<file path="config.mk">
export PLATFORM = asap7
export DESIGN_NAME = mem_arbiter_flat
export DESIGN_NICKNAME = d
export VERILOG_FILES = /design/src/rtl/cpu_pkg.sv /design/src/rtl/mem_arbiter_if.sv /design/src/rtl/rr_arb2.sv /design/src/rtl/mem_arbiter.sv /design/src/flat_wrapper.sv
export SDC_FILE = /design/constraint.sdc
export NUM_CORES = 1
export LEC_CHECK = 0
export BUFFER_PORTS_ARGS = -buffer_cell BUFx2_ASAP7_75t_R
export CORE_AREA = 1.2 1.2 11.9 12.1
export CORNER = TC
export CTS_CLUSTER_DIAMETER = 30
export CTS_CLUSTER_SIZE = 28
export DETAILED_ROUTE_END_ITERATION = 10
export DIE_AREA = 0 0 13.1 13.3
export GPL_ROUTABILITY_DRIVEN = 0
export GPL_TIMING_DRIVEN = 0
export PLACE_DENSITY = 0.71
export SYNTH_ARGS = -nofsm -noshare
export SYNTH_HDL_FRONTEND = slang
export SYNTH_SLANG_ARGS = --single-unit
</file>
<file path="constraint.sdc">
# times in ps, capacitances in fF
create_clock -name clk -period 370 [get_ports clk]
set_clock_uncertainty 5 [all_clocks]
set_input_delay 37 -clock clk [delete_from_list [all_inputs] [get_ports clk]]
set_output_delay 37 -clock clk [all_outputs]
set_load 2 [all_outputs]
</file>
<file path="src/rtl/cpu_pkg.sv">
// ---------------------------------------------------------------------------
// cpu_pkg
// Shared definitions for the memory arbiter slice: default geometry of the
// RAM port, the default WAIT-state abort limit, the arbiter FSM encoding and
// the requester index convention used on the two-bit request/grant vectors.
// No ports (package).
// ---------------------------------------------------------------------------
package cpu_pkg;

    localparam int AW_DEF      = 8;   // RAM address width
    localparam int DW_DEF      = 16;  // RAM data / instruction width
    localparam int TIMEOUT_DEF = 15;  // WAIT cycles before abort, 1..255
    localparam int CNT_W       = 8;   // wide enough for any legal TIMEOUT

    // Bit positions inside the req/gnt vectors of the round-robin arbiter.
    localparam int IDX_FETCH = 0;
    localparam int IDX_DATA  = 1;

    typedef enum logic [1:0] {
        IDLE  = 2'd0,
        ISSUE = 2'd1,
        WAIT  = 2'd2,
        RESP  = 2'd3
    } state_t;

endpackage

</file>
<file path="src/rtl/mem_arbiter_if.sv">
// ---------------------------------------------------------------------------
// mem_arbiter_if
// Bundles every bus signal around the arbiter: the read-only fetch port,
// the read/write data port, the shared RAM command/completion port and the
// err/busy status lines.
//   master : arbiter view (drives acks, read data, RAM command, err, busy)
//   slave  : environment view (drives requests, RAM completion)
// ---------------------------------------------------------------------------
interface mem_arbiter_if
    import cpu_pkg::*;
#(
    parameter int AW = AW_DEF,
    parameter int DW = DW_DEF
) ();

    // Fetch port (read-only)
    logic          f_req;
    logic [AW-1:0] f_addr;
    logic          f_ack;
    logic [DW-1:0] f_rdata;

    // Data port
    logic          d_req;
    logic          d_we;
    logic [AW-1:0] d_addr;
    logic [DW-1:0] d_wdata;
    logic          d_ack;
    logic [DW-1:0] d_rdata;

    // Status
    logic          err;
    logic          busy;

    // RAM side
    logic          ram_req;
    logic          ram_we;
    logic [AW-1:0] ram_addr;
    logic [DW-1:0] ram_wdata;
    logic          ram_done;
    logic [DW-1:0] ram_rdata;

    modport master (
        input  f_req, f_addr, d_req, d_we, d_addr, d_wdata,
        input  ram_done, ram_rdata,
        output f_ack, f_rdata, d_ack, d_rdata, err, busy,
        output ram_req, ram_we, ram_addr, ram_wdata
    );

    modport slave (
        output f_req, f_addr, d_req, d_we, d_addr, d_wdata,
        output ram_done, ram_rdata,
        input  f_ack, f_rdata, d_ack, d_rdata, err, busy,
        input  ram_req, ram_we, ram_addr, ram_wdata
    );

endinterface

</file>
<file path="src/rtl/rr_arb2.sv">
// ---------------------------------------------------------------------------
// rr_arb2
// Two-way round-robin selector. A lone requester is granted directly; on a
// tie the requester that did not win last time is granted. The last-granted
// flag only moves when the owner pulses update with a non-empty grant.
// Ports:
//   clk, rst : clock, asynchronous active-high reset (last-granted = data,
//              so fetch wins the first tie)
//   req[1:0] : bit 0 = fetch, bit 1 = data
//   update   : commit the current grant as "last granted"
//   gnt[1:0] : one-hot grant (combinational), zero when nothing requested
// ---------------------------------------------------------------------------
module rr_arb2 (
    input  logic       clk,
    input  logic       rst,
    input  logic [1:0] req,
    input  logic       update,
    output logic [1:0] gnt
);

    logic last_data;

    always_comb begin
        gnt = req;
        if (req == 2'b11) begin
            gnt = last_data ? 2'b01 : 2'b10;
        end
    end

    always_ff @(posedge clk or posedge rst) begin
        if (rst) begin
            last_data <= 1'b1;
        end else if (update && (gnt != 2'b00)) begin
            last_data <= gnt[1];
        end
    end

endmodule

</file>
<file path="src/rtl/mem_arbiter.sv">
// ---------------------------------------------------------------------------
// mem_arbiter
// Shares one single-outstanding RAM port between an instruction-fetch port
// (read-only) and a data port (read/write). A four-state FSM picks a winner
// in IDLE, pulses the RAM command in ISSUE, waits for ram_done (or aborts
// after TIMEOUT WAIT cycles) and pulses the winner's ack in RESP.
// Ports:
//   clk  : sole clock, rising edge
//   rst  : asynchronous active-high reset; abandons any transaction
//   bus  : mem_arbiter_if.master -- fetch/data ports, RAM port, err, busy
// Parameters: AW address width, DW data width, TIMEOUT (1..255) WAIT limit.
// ---------------------------------------------------------------------------
module mem_arbiter
    import cpu_pkg::*;
#(
    parameter int AW      = AW_DEF,
    parameter int DW      = DW_DEF,
    parameter int TIMEOUT = TIMEOUT_DEF
) (
    input logic           clk,
    input logic           rst,
    mem_arbiter_if.master bus
);

    localparam logic [CNT_W-1:0] TO_LIM = CNT_W'(TIMEOUT);

    state_t           state_q;
    state_t           state_d;
    logic [1:0]       gnt;
    logic             grant_now;
    logic             win_data;      // 1 = data port owns the transaction
    logic [AW-1:0]    addr_q;
    logic             we_q;
    logic [DW-1:0]    wdata_q;
    logic [CNT_W-1:0] cnt_q;
    logic             timed_out;
    logic             err_q;
    logic [DW-1:0]    f_rdata_q;
    logic [DW-1:0]    d_rdata_q;

    rr_arb2 u_rr (
        .clk    (clk),
        .rst    (rst),
        .req    ({bus.d_req, bus.f_req}),
        .update (grant_now),
        .gnt    (gnt)
    );

    // A grant is only taken while idle; this also advances the RR pointer.
    assign grant_now = (state_q == IDLE) && (gnt != 2'b00);

    // The WAIT cycle that would be number TIMEOUT without ram_done aborts,
    // so at most TIMEOUT WAIT cycles are spent on one transaction.
    assign timed_out = (cnt_q + CNT_W'(1)) == TO_LIM;

    always_comb begin
        state_d = state_q;
        case (state_q)
            IDLE:    if (grant_now) state_d = ISSUE;
            ISSUE:   state_d = WAIT;
            WAIT:    if (bus.ram_done || timed_out) state_d = RESP;
            RESP:    state_d = IDLE;
            default: state_d = IDLE;
        endcase
    end

    always_ff @(posedge clk or posedge rst) begin
        if (rst) begin
            state_q   <= IDLE;
            win_data  <= 1'b0;
            cnt_q     <= '0;
            err_q     <= 1'b0;
            f_rdata_q <= '0;
            d_rdata_q <= '0;
        end else begin
            state_q <= state_d;

            if (grant_now) begin
                win_data <= gnt[IDX_DATA];
            end

            if (state_q == ISSUE) begin
                cnt_q <= '0;
            end else if ((state_q == WAIT) && !bus.ram_done) begin
                cnt_q <= cnt_q + CNT_W'(1);
            end

            // Read data is written into the winner's register on the way
            // into RESP, so it is valid during the ack and held afterwards.
            if (state_q == WAIT) begin
                if (bus.ram_done) begin
                    err_q <= 1'b0;
                    if (win_data) d_rdata_q <= bus.ram_rdata;
                    else          f_rdata_q <= bus.ram_rdata;
                end else if (timed_out) begin
                    err_q <= 1'b1;
                    if (win_data) d_rdata_q <= '0;
                    else          f_rdata_q <= '0;
                end
            end
        end
    end

    // Command latch: captured with the grant; the fetch port cannot write.
    always_ff @(posedge clk) begin
        if (grant_now) begin
            addr_q  <= gnt[IDX_DATA] ? bus.d_addr  : bus.f_addr;
            we_q    <= gnt[IDX_DATA] & bus.d_we;
            wdata_q <= gnt[IDX_DATA] ? bus.d_wdata : '0;
        end
    end

    // RAM command is presented only in ISSUE, so outputs read zero otherwise
    // (including straight out of reset) without resetting the latch.
    assign bus.ram_req   = (state_q == ISSUE);
    assign bus.ram_we    = (state_q == ISSUE) && we_q;
    assign bus.ram_addr  = (state_q == ISSUE) ? addr_q  : '0;
    assign bus.ram_wdata = (state_q == ISSUE) ? wdata_q : '0;

    assign bus.f_ack   = (state_q == RESP) && !win_data;
    assign bus.d_ack   = (state_q == RESP) &&  win_data;
    assign bus.err     = (state_q == RESP) &&  err_q;
    assign bus.busy    = (state_q != IDLE);
    assign bus.f_rdata = f_rdata_q;
    assign bus.d_rdata = d_rdata_q;

endmodule

</file>
<file path="src/flat_wrapper.sv">
// flat-port wrapper written by rule: the top's interface ports become plain ports
module mem_arbiter_flat import cpu_pkg::*;
#(
    parameter int AW      = AW_DEF,
    parameter int DW      = DW_DEF,
    parameter int TIMEOUT = TIMEOUT_DEF
)
  (clk, rst, bus_f_req, bus_f_addr, bus_d_req, bus_d_we, bus_d_addr, bus_d_wdata, bus_ram_done, bus_ram_rdata, bus_f_ack, bus_f_rdata, bus_d_ack, bus_d_rdata, bus_err, bus_busy, bus_ram_req, bus_ram_we, bus_ram_addr, bus_ram_wdata);
  mem_arbiter_if #(.AW(AW), .DW(DW)) bus_i ();
  input logic clk;
  input logic rst;
  input wire logic [$bits(bus_i.f_req)-1:0] bus_f_req;
  input wire logic [$bits(bus_i.f_addr)-1:0] bus_f_addr;
  input wire logic [$bits(bus_i.d_req)-1:0] bus_d_req;
  input wire logic [$bits(bus_i.d_we)-1:0] bus_d_we;
  input wire logic [$bits(bus_i.d_addr)-1:0] bus_d_addr;
  input wire logic [$bits(bus_i.d_wdata)-1:0] bus_d_wdata;
  input wire logic [$bits(bus_i.ram_done)-1:0] bus_ram_done;
  input wire logic [$bits(bus_i.ram_rdata)-1:0] bus_ram_rdata;
  output wire logic [$bits(bus_i.f_ack)-1:0] bus_f_ack;
  output wire logic [$bits(bus_i.f_rdata)-1:0] bus_f_rdata;
  output wire logic [$bits(bus_i.d_ack)-1:0] bus_d_ack;
  output wire logic [$bits(bus_i.d_rdata)-1:0] bus_d_rdata;
  output wire logic [$bits(bus_i.err)-1:0] bus_err;
  output wire logic [$bits(bus_i.busy)-1:0] bus_busy;
  output wire logic [$bits(bus_i.ram_req)-1:0] bus_ram_req;
  output wire logic [$bits(bus_i.ram_we)-1:0] bus_ram_we;
  output wire logic [$bits(bus_i.ram_addr)-1:0] bus_ram_addr;
  output wire logic [$bits(bus_i.ram_wdata)-1:0] bus_ram_wdata;
  assign bus_i.f_req = bus_f_req;
  assign bus_i.f_addr = bus_f_addr;
  assign bus_i.d_req = bus_d_req;
  assign bus_i.d_we = bus_d_we;
  assign bus_i.d_addr = bus_d_addr;
  assign bus_i.d_wdata = bus_d_wdata;
  assign bus_i.ram_done = bus_ram_done;
  assign bus_i.ram_rdata = bus_ram_rdata;
  assign bus_f_ack = bus_i.f_ack;
  assign bus_f_rdata = bus_i.f_rdata;
  assign bus_d_ack = bus_i.d_ack;
  assign bus_d_rdata = bus_i.d_rdata;
  assign bus_err = bus_i.err;
  assign bus_busy = bus_i.busy;
  assign bus_ram_req = bus_i.ram_req;
  assign bus_ram_we = bus_i.ram_we;
  assign bus_ram_addr = bus_i.ram_addr;
  assign bus_ram_wdata = bus_i.ram_wdata;
  mem_arbiter #(.AW(AW), .DW(DW), .TIMEOUT(TIMEOUT)) u_core (.clk(clk), .rst(rst), .bus(bus_i));
endmodule
</file>
* Word level (Yosys, flattened, before mapping)
Index checks and enable logic that the tools add are counted.
** Word-level totals
- Register bits after elaboration :: 70
- Output and inout port bits :: 62
** Cells by class
- Add/sub/neg operators :: 1
- Equal/unequal tests :: 7
- Multiplexer cells :: 20
- Bitwise logic cells :: 2
- Reduce and logical (&&, ||, !) cells :: 19
** Operators by type and width (number)
- two-way mux 16 bit :: 9
- two-way mux 8 bit :: 4
- adder 8 x 1 -> 8 bit, second input constant :: 1
- equality test 8 x 4 -> 1 bit, second input constant :: 1
- two-way mux 2 bit :: 4
- case mux 2 bit (4 select lines) :: 1
- nonzero test 2 bit :: 4
- logical AND 1 bit :: 7
- equality test 2 bit, second input constant :: 3
- AND reduction 3 bit :: 2
- AND reduction 2 bit :: 2
- equality test 2 x 1 -> 1 bit, second input constant :: 1
- zero test 1 bit :: 2
- zero test 2 bit :: 1
- two-way mux 1 bit :: 2
- != test 2 x 1 -> 1 bit, second input constant :: 1
- != test 2 bit, second input constant :: 1
- AND 1 bit :: 1
- logical OR 1 bit :: 1
- NOT 1 bit :: 1

* Longest topological paths before layout
Gate-level depths: netlist of run 1.
- Depth after elaboration :: 6
- Depth in mapped cells :: 7
- Mapped depth without buffers :: 5

* Hierarchy
A second synthesis of run 1 with hierarchy kept.
** Second synthesis, totals
- Cells, all modules :: 328
- Area total of the unflattened synthesis :: 46.452 sq um
** By module, submodules not included
- mem_arbiter :: times used 1, cells an instance 319, area each 45.431 sq um
- rr_arb2 :: times used 1, cells an instance 9, area each 1.021 sq um

* Least setup slack after synthesis of run 1
OpenSTA, ideal clock, no wires.
- Path kind :: flip-flop to flip-flop
- Start :: register u_core.cnt_q[1]
- End :: register u_core.f_rdata_q[14] (netlist: u_core.bus.f_rdata[14])
- Setup time :: 8.7 ps
- Arrival :: 266.8 ps
- Required time :: 356.3 ps
- Setup slack :: 89.5 ps
- Stages on the path, launching flop included :: 6
- Clock period less this slack :: 280.5 ps
- Cell sequence :: DFFASRHQNx1 OR5x1 OR3x2 AO211x2 BUFx6f AO32x1
** On the way
- Cells in the longest elaborated chain, start to end :: 4
** Ends and longest elaborated chain
- from (decl) :: line mem_arbiter.sv:35 : logic [CNT_W-1:0] cnt_q;
- from (signal assigned) :: line mem_arbiter.sv:85 : cnt_q <= cnt_q + CNT_W'(1);
- adder 8 x 1 -> 8 bit :: line mem_arbiter.sv:54 : assign timed_out = (cnt_q + CNT_W'(1)) == TO_LIM;
- equality test 8 x 4 -> 1 bit :: line mem_arbiter.sv:54
- nonzero test 2 bit (no line)
- AND reduction 3 bit (no line)
- to (signal assigned) :: line mem_arbiter.sv:94 : else f_rdata_q <= bus.ram_rdata;
- to (decl) :: line mem_arbiter.sv:38 : logic [DW-1:0] f_rdata_q;
No other way between the ends.
A chain may end at the register's enable or synchronous reset.

* Final worst setup path of run 1
- Start :: register u_core.state_q[0]
- End :: output port bus_ram_addr[6]
** On the way
- Cells in the longest elaborated chain, start to end :: 2
** Ends and longest elaborated chain
- from (decl) :: line mem_arbiter.sv:27 : state_t state_q;
- from (signal assigned) :: line mem_arbiter.sv:76 : state_q <= state_d;
- equality test 2 x 1 -> 1 bit :: line mem_arbiter.sv:117 : assign bus.ram_addr = (state_q == ISSUE) ? addr_q : '0;
- two-way mux 8 bit :: line mem_arbiter.sv:117
- to (decl) :: line flat_wrapper.sv:28 : output wire logic [$bits(bus_i.ram_addr)-1:0] bus_ram_addr;
No other way between the ends.

==> results.json, run 1 <==
{
  "clock-root-buffer": "BUFx4",
  "drive_gt1_share_pct": 38.2,
  "cts.clk_slew.worst_paths_ps": 23,
  "synth.distinct_cells": 26,
  "worstPathArrival_ps": 302,
  "grt_pass1_wl_um": 1840,
  "wl_per_cell_um": 1.78,
  "clockBufferDepth": 2,
  "report.final.slew_viol_count": 0,
  "ys_seq_area_share_pct": 48.3,
  "die_x_um": 13.1,
  "final_common_cell": "BUFx2",
  "avgSynthCellArea_um2": 0.136,
  "netlist_top_cells_area": "DFFASRHQNx1 34%, DFFHQNx1 14%, AO32x1 7.9%",
  "hold_viol_final": 0,
  "grt_max_degree": 24,
  "period_minus_slack_ps": 344,
  "cts_tree": "done",
  "synth-seq-cells": 70,
  "fp.dieH_um": 13.3,
  "synth_top_area_cell": "DFFASRHQNx1",
  "end_kind": "primary output",
  "dr_wl_m3_um": 507,
  "hold-worst-slack_ps": 6.78,
  "wl_um": 1170,
  "required_ps": 328,
  "vdd_drop_max_mv": 7.19,
  "syn-cell-area_um2": 50.5,
  "start_kind": "flip-flop",
  "gr-total-overflow": 0,
  "holdPathStages": 3,
  "io_pins": 116,
  "dr_total_vias": 4162,
  "cts_buffers": 9,
  "place_hpwl_um": 882,
  "max_slew_margin_pct": 65.9,
  "hp-class": "in -> reg",
  "drc_errors": 0,
  "drt_iter0_markers": 96,
  "postRouteAntennaNets": 0,
  "placementRows": 39,
  "m2_length_um": 409,
  "grt_pass1_vias": 4003,
  "diodes": 0,
  "synth_top_area_share_pct": 33.8,
  "final-setup-viol-count": 0,
  "clk_latency_ps": 62,
  "fillers": 592,
  "crit_type": "reg -> out",
  "area_growth_pct": 33.7,
  "cp_max_fo": 10,
  "final_cell_mix": "171 x BUFx2, 67 x INVx1, 45 x DFFASRHQNx1, 45 x TIEHIx1, 42 x NOR2x1",
  "synth_warnings": 1,
  "synthCells": 370,
  "wl_m4_um": 209,
  "dieArea_um2": 174,
  "highest_layer": "M5",
  "max_cap_violations": 0,
  "worst_pin_slew_ps": 109,
  "powerDensity_nw_per_um2": 16000,
  "p_leak_nw": 48.3,
  "layout_setup_ws_ps": 25.5,
  "fmax_mhz": 2900,
  "portBuffers": 115,
  "layout.nets": 628,
  "status": "completed",
  "cts_setup_buffers": 0,
  "first_pass_iters": 3,
  "grt_setup_unrepaired": "false",
  "timing.setup.tns_ps": 0,
  "grt_usage_pct": 8.11,
  "viasPerCell": 6.33,
  "pre_cts_ws_ps": 71.6,
  "h-tree-depth": 3,
  "reg2reg_depth": 5,
  "core_um2": 112,
  "start_util_pct": 45.0,
  "clock_sinks": 70,
  "post-route-period-util_pct": 93.1
}
==> synth_stat cells <==
cell type,count
AND2x2,1
AND3x1,23
AND4x1,5
AO211x2,3
AO21x1,18
AO22x1,17
AO32x1,34
AOI21x1,1
BUFx2,20
BUFx3,5
BUFx6f,3
DFFASRHQNx1,45
DFFHQNx1,25
INVx1,68
NAND2x1,17
NAND3x1,2
NOR2x1,42
OA211x2,8
OA21x2,9
OAI21x1,3
OR2x2,4
OR3x1,9
OR3x2,1
OR4x1,4
OR5x1,2
TIEHIx1,1
==> cells by family after synthesis <==
| family | after synthesis | synth area share [%] |
|---|---|---|
| flops | 70 | 48.3 |
| simple gates | 110 | 19.8 |
| buf+inv | 96 | 10.5 |
| compound gates | 93 | 21.4 |
| other cells | 1 | 0.0867 |
==> critical path: stages (launching register included) <==
cell and delay [ps]:
DFFASRHQNx1 71, INVx1 24, BUFx2 39, NAND2x2 27, BUFx3 38, NOR2x1 15, BUFx2 24
==> flip-flops by register name, summed over array words and instances, names as in the netlist <==
name                   flops
u_core.bus.d_rdata        16
u_core.cnt_q               8
u_core.bus.f_rdata        16
u_core.state_q             2
u_core.wdata_q            16
u_core.u_rr.last_data      1
u_core.err_q               1
u_core.addr_q              8
u_core.we_q                1
u_core.win_data            1
==> layer usage <==
layer	up-vias	GRT usage (%)
M1	1627	-
M2	2156	16.9
M3	331	14.7
M4	48	6.00
M5	0	2.71
M6	0	0
M7	-	0
==> final cells by class <==
| cell class | instances | area [um^2] | area share [%] |
|---|---|---|---|
| flip-flops and latches | 70 | 24.3 | 36.1 |
| multi-input cells | 203 | 20.8 | 30.8 |
| repair buffers | 149 | 11.1 | 16.4 |
| inverters | 68 | 2.99 | 4.43 |
| plain buffers | 28 | 2.35 | 3.48 |
| well taps | 78 | 2.27 | 3.37 |
| tie cells | 45 | 1.97 | 2.92 |
| clock buffers | 15 | 1.62 | 2.40 |
| clock inverters | 1 | 0.0729 | 0.108 |
==> report_power, final <==
group | switching, mW | leakage [nW] | internal (mW) | total (mW)
Sequential | 0.0589 | 13.0 | 0.350 | 0.409
Clock | 0.0746 | 2.04 | 0.0777 | 0.152
Combinational | 0.278 | 33.3 | 0.240 | 0.518
Total | 0.411 | 48.3 | 0.668 | 1.08
==> what timing repair did <==
item / in CTS / in global routing
resized for setup: 0 / 2
hold buffers: 33 / 0
setup endpoints to repair: 0 / 8
hold endpoints to repair: 69 / 0
==> path summary, 6_finish.rpt <==
kind	end	slack (ps)	start
setup / recovery	bus_ram_addr[6]	26	u_core.state_q[0]
setup reg to reg	u_core.bus.f_rdata[14]	64	u_core.cnt_q[1]
hold reg to reg	u_core.err_q	53	u_core.err_q
hold / removal	u_core.wdata_q[15]	7	bus_d_wdata[15]
max in group asynchronous	u_core.u_rr.last_data	273	rst
min in group asynchronous	u_core.bus.d_rdata[10]	7	rst
==> metrics by stage <==
stage                     cells  utilization (%)  area, um^2  power (mW)
after floorplan             414                -        52.4       0.789
after global placement      607             56.3        63.0       0.921
after detailed placement    608             56.5        63.3       0.927
after CTS                   657             60.2        67.4        1.08
after global routing        657             60.2        67.5        1.12
final                       657             60.2        67.5        1.08
No activity file was read; power rests on OpenSTA's default activity.
==> run 2, diff against run 1 <==
CTS_BUF_LIST = BUFx16f_ASAP7_75t_R   (was unset)
==> run 2 against run 1 <==
Worst hold slack improved by 1.3 ps. Critical path type unchanged. Final area decreased by 1.3%. Largest cell class unchanged. Critical endpoint unchanged. Via count decreased by 2.9%. Highest routed layer unchanged.
==> results.json, run 2 (synthesis results as in run 1) <==
{
  "cts.clk_slew.worst_paths_ps": 11,
  "area_growth_pct": 32.0,
  "drt_iter0_markers": 123,
  "diodes": 0,
  "end_kind": "primary output",
  "core_um2": 112,
  "p_comb_share_pct": 42.9,
  "grt_pass1_vias": 3874,
  "dr_total_vias": 4040,
  "viasPerCell": 6.47,
  "grt_usage_pct": 8.03,
  "start_util_pct": 45.0,
  "layout.nets": 595,
  "placementRows": 39,
  "final-setup-viol-count": 0,
  "required_ps": 328,
  "final_cell_mix": "135 x BUFx2, 71 x INVx1, 45 x DFFASRHQNx1, 45 x TIEHIx1, 42 x NOR2x1",
  "cts_buffers": 9,
  "crit_type": "reg -> out",
  "clockBufferDepth": 2,
  "timing.setup.tns_ps": 0,
  "switchingPower_mw": 0.429,
  "fp.dieH_um": 13.3,
  "pwr-share-seq_pct": 34.7,
  "dp.cells": 608,
  "vdd_drop_max_mv": 7.46,
  "cp_max_fo": 10,
  "fmax_mhz": 2890,
  "wl_um": 1150,
  "pwr-share-clk_pct": 22.4,
  "clock-root-buffer": "BUFx16f",
  "status": "completed",
  "clock_sinks": 70,
  "hold_viol_final": 0,
  "dieArea_um2": 174,
  "layoutNonFillerInstCount": 624,
  "final_common_cell": "BUFx2",
  "final_util_pct": 59.4,
  "cts-resized-gates": 0,
  "p_leak_nw": 48.9,
  "powerDensity_nw_per_um2": 17800,
  "postRouteAntennaNets": 0,
  "portBuffers": 115,
  "report.final.slew_viol_count": 0,
  "first_pass_iters": 4,
  "h-tree-depth": 3,
  "switching_share_pct": 36.1,
  "worst_pin_slew_ps": 109,
  "gr-total-overflow": 0,
  "post-route-period-util_pct": 93.5,
  "holdBufCountCts": 0,
  "p_int_mw": 0.759,
  "hp-class": "in -> reg",
  "power_mw": 1.19,
  "grt_pass1_wl_um": 1810,
  "max_slew_margin_pct": 65.9,
  "cts_tree": "done",
  "rrSetupSlack_ps": 69,
  "worstPathArrival_ps": 304,
  "grt_setup_unrepaired": "false",
  "die_x_um": 13.1,
  "clk_latency_ps": 46,
  "grt_max_degree": 24,
  "drc_errors": 0,
  "io_pins": 116,
  "drive_gt1_share_pct": 33.5,
  "wl_per_cell_um": 1.83,
  "max_cap_violations": 0,
  "cts_setup_buffers": 0,
  "period_minus_slack_ps": 346,
  "start_kind": "flip-flop",
  "place_hpwl_um": 882
}
run 2: path summary, 6_finish.rpt:
| path | startpoint | to | depth (start not counted) |
|---|---|---|---|
| max | u_core.state_q[0] | bus_ram_addr[6] | 6 |
| min | bus_d_wdata[2] | u_core.wdata_q[2] | 2 |
| max reg2reg | u_core.cnt_q[1] | u_core.bus.d_rdata[2] | 5 |
| min reg2reg | u_core.err_q | u_core.err_q | 1 |
| max in group asynchronous | rst | u_core.u_rr.last_data | 3 |
| min in group asynchronous | rst | u_core.bus.d_rdata[10] | 2 |
run 2: cell type report:
class                   count  area, um^2
multi-input cells         203        20.8
repair buffers            116        8.65
clock buffers               9        2.89
fillers                   612        45.4
clock inverters             7       0.379
flip-flops and latches     70        24.3
plain buffers              28        2.33
well taps                  78        2.27
tie cells                  45        1.97
inverters                  68        2.99
run 2: per-stage QoR:
stage / worst slack [ps] / hold slack (ps) / cell area, um^2
floorplan: 89.5 / 41.1 / 52.4
global placement: 74.3 / 54.4 / 63.0
detailed placement: 71.6 / 53.1 / 63.3
CTS: 22.3 / 7.30 / 66.6
global route: 10.1 / 6.82 / 66.6
finish: 23.9 / 8.03 / 66.6
run 2: worst max-delay path: stages (launching register included):
cell	delay (ps)
DFFASRHQNx1	67
INVx1	24
BUFx2	37
NAND2x1	36
BUFx2	50
NOR2x1	17
BUFx2	25
run 2: power by group through the flow:
stage / clock, mW / combinational (mW) / sequential (mW)
after floorplan: 0 / 0.378 / 0.411
after global placement: 0 / 0.505 / 0.416
after detailed placement: 0 / 0.511 / 0.416
after CTS: 0.269 / 0.513 / 0.413
after global routing: 0.278 / 0.538 / 0.418
final: 0.266 / 0.509 / 0.412
run 2: per-layer routing:
metal / wire length (um) / vias to the layer above / global-route usage (%)
M7: 0 / - / 0
M3: 498 / 323 / 14.3
M1: - / 1561 / -
M5: 45 / 0 / 3.10
M4: 198 / 48 / 5.39
M2: 402 / 2108 / 17.2
M6: 0 / 0 / 0
==> run 3, diff against run 2 <==
CORE_AREA = 1.2 1.2 11.5 11.7   (was 1.2 1.2 11.9 12.1)
DIE_AREA = 0 0 12.7 12.9   (was 0 0 13.1 13.3)
SYNTH_HIERARCHICAL = 1   (was unset)
SYNTH_MINIMUM_KEEP_SIZE = 0   (was unset)
==> run 3 against run 2 <==
Global-route usage increased by 0.15 points. Via count decreased by 7.1%. Core utilization increased by 0.76 points. Largest power group unchanged. Critical endpoint is now bus_ram_addr[5]. Sequential share of layout area increased by 2.1 points. Area after synthesis decreased by 7.9%. Largest cell class unchanged. Clock power increased by 10%.
==> results.json, run 3 <==
{
  "status": "completed",
  "core_um2": 105,
  "grt_max_degree": 25,
  "synth_top_area_cell": "DFFASRHQNx1",
  "m2_length_um": 373,
  "clock-root-buffer": "BUFx16f",
  "drive_gt1_share_pct": 35.6,
  "period_minus_slack_ps": 330,
  "dr_total_vias": 3752,
  "final-setup-viol-count": 0,
  "io_pins": 116,
  "first_pass_iters": 4,
  "synth.most_common_cell": "INVx1",
  "final_cell_mix": "129 x BUFx2, 76 x INVx1, 50 x AO32x1",
  "syn-cell-area_um2": 46.5,
  "cts_setup_buffers": 0,
  "area_growth_pct": 35.7,
  "end_kind": "primary output",
  "wl_um": 1090,
  "report.final.slew_viol_count": 0,
  "fillers": 580,
  "required_ps": 328,
  "worst_pin_slew_ps": 101,
  "avgSynthCellArea_um2": 0.142,
  "h-tree-depth": 3,
  "synth.distinct_cells": 32,
  "vdd_drop_max_mv": 7.27,
  "synth_warnings": 34,
  "start_util_pct": 44.4,
  "placementRows": 38,
  "cts_buffers": 9,
  "synth_top_area_share_pct": 36.7,
  "layout.nets": 552,
  "powerDensity_nw_per_um2": 18400,
  "postRouteAntennaNets": 0,
  "diodes": 0,
  "place_hpwl_um": 835,
  "hold_viol_final": 0,
  "clockBufferDepth": 2,
  "grt_setup_unrepaired": "false",
  "ys.flop_type": "DFFASRHQNx1",
  "synthTopCellsByCount": "76 x INVx1, 50 x AO32x1, 45 x DFFASRHQNx1",
  "timing.setup.tns_ps": 0,
  "cts.clk_slew.worst_paths_ps": 11,
  "p_leak_nw": 46.8,
  "power_mw": 1.16,
  "clock_sinks": 70,
  "cts_tree": "done",
  "worstPathArrival_ps": 288,
  "die_x_um": 12.7,
  "grt_pass1_vias": 3736,
  "cp_max_fo": 10,
  "max_slew_margin_pct": 68.4,
  "ys_seq_area_share_pct": 52.4,
  "netlist_top_cells_area": "DFFASRHQNx1 37%, DFFHQNx1 16%, AO32x1 13%",
  "post-route-period-util_pct": 89.2,
  "grt_usage_pct": 8.18,
  "portBuffers": 114,
  "rrSetupSlack_ps": 92,
  "dr_wl_m3_um": 505,
  "dieArea_um2": 164,
  "drc_errors": 0,
  "drt_iter0_markers": 90,
  "fmax_mhz": 3030,
  "clk_latency_ps": 47,
  "gr-total-overflow": 0,
  "max_cap_violations": 0,
  "async_flop_share_pct": 64.3,
  "viasPerCell": 6.48,
  "start_kind": "flip-flop",
  "fp.dieH_um": 12.9,
  "grt_pass1_wl_um": 1750,
  "synthCells": 328,
  "synth-seq-cells": 70,
  "hp-class": "in -> async",
  "wl_per_cell_um": 1.88,
  "final_common_cell": "BUFx2",
  "crit_type": "reg -> out",
  "wl_m4_um": 166
}
## run 3: critical path, stage by stage (launching register included)
cell and delay, ps:
DFFASRHQNx1 62, INVx1 19, BUFx2 35, NAND2x1 41, BUFx3 43, NOR2x1 15, BUFx2 24
## run 3: final cells by class
| cell class | instances | area [um^2] | share of cell area, % |
|---|---|---|---|
| Sequential cell | 70 | 24.3 | 38.6 |
| Multi-Input combinational cell | 156 | 16.6 | 26.3 |
| Timing Repair Buffer | 116 | 8.65 | 13.7 |
| Inverter | 78 | 3.50 | 5.55 |
| Clock buffer | 10 | 3.21 | 5.09 |
| Tap cell | 76 | 2.22 | 3.52 |
| Tie cell | 45 | 1.97 | 3.12 |
| Buffer | 22 | 1.95 | 3.10 |
| Clock inverter | 6 | 0.627 | 0.994 |
## run 3: logic make-up (layout without fill, tap and decap cells)
kind of cell,count (synthesis),in the layout,share of synthesized area (%)
xor+xnor,1,1,0.345
compound gates,85,85,21.2
flops,70,70,52.4
buf+inv,100,232,11.7
other cells,2,45,0.188
simple gates,70,70,14.1
## run 3: per-stage QoR
stage          cell area, um^2  setup WS, ps  hold WS, ps  std cells  utilization (%)
2_1_floorplan             48.3           111         12.9        371                -
3_3_place_gp              58.9          92.7         32.6        561             56.2
3_5_place_dp              59.1          91.2         34.8        562             56.5
4_1_cts                   63.0          37.3         1.10        579             60.2
5_1_grt                   63.0          26.3         2.84        579             60.2
6_report                  63.0          39.8         2.59        579             60.2
## run 3: metal layers
metal | global-route usage (%) | up-vias | part of all wire [%]
M6 | 0 | 0 | 0
M3 | 15.7 | 274 | 47
M4 | 5.27 | 54 | 15
M1 | - | 1429 | -
M5 | 2.63 | 2 | 3.7
M2 | 16.8 | 1993 | 34
M7 | 0 | - | 0
## run 3: final timing paths
check / endpoint / depth (start not counted) / startpoint
max: bus_ram_addr[5] / 6 / u_core/state_q[0]
min: u_core/u_rr/last_data / 3 / rst
max reg2reg: u_core/addr_q[7] / 6 / u_core/u_rr/last_data
min reg2reg: u_core/addr_q[3] / 1 / u_core/addr_q[3]
max in group asynchronous: u_core/bus.f_rdata[0] / 4 / rst
min in group clk: u_core/wdata_q[4] / 2 / bus_d_wdata[4]
## run 3: repair_timing
item,4_1_cts,5_1_grt
hold buffers,1,0
endpoints found under the hold margin,1,0
gates resized for setup,0,0
## run 3: power by group
group,total (mW),internal (mW),switching [mW]
Clock,0.293,0.190,0.103
Sequential,0.401,0.356,0.0455
Combinational,0.465,0.207,0.258
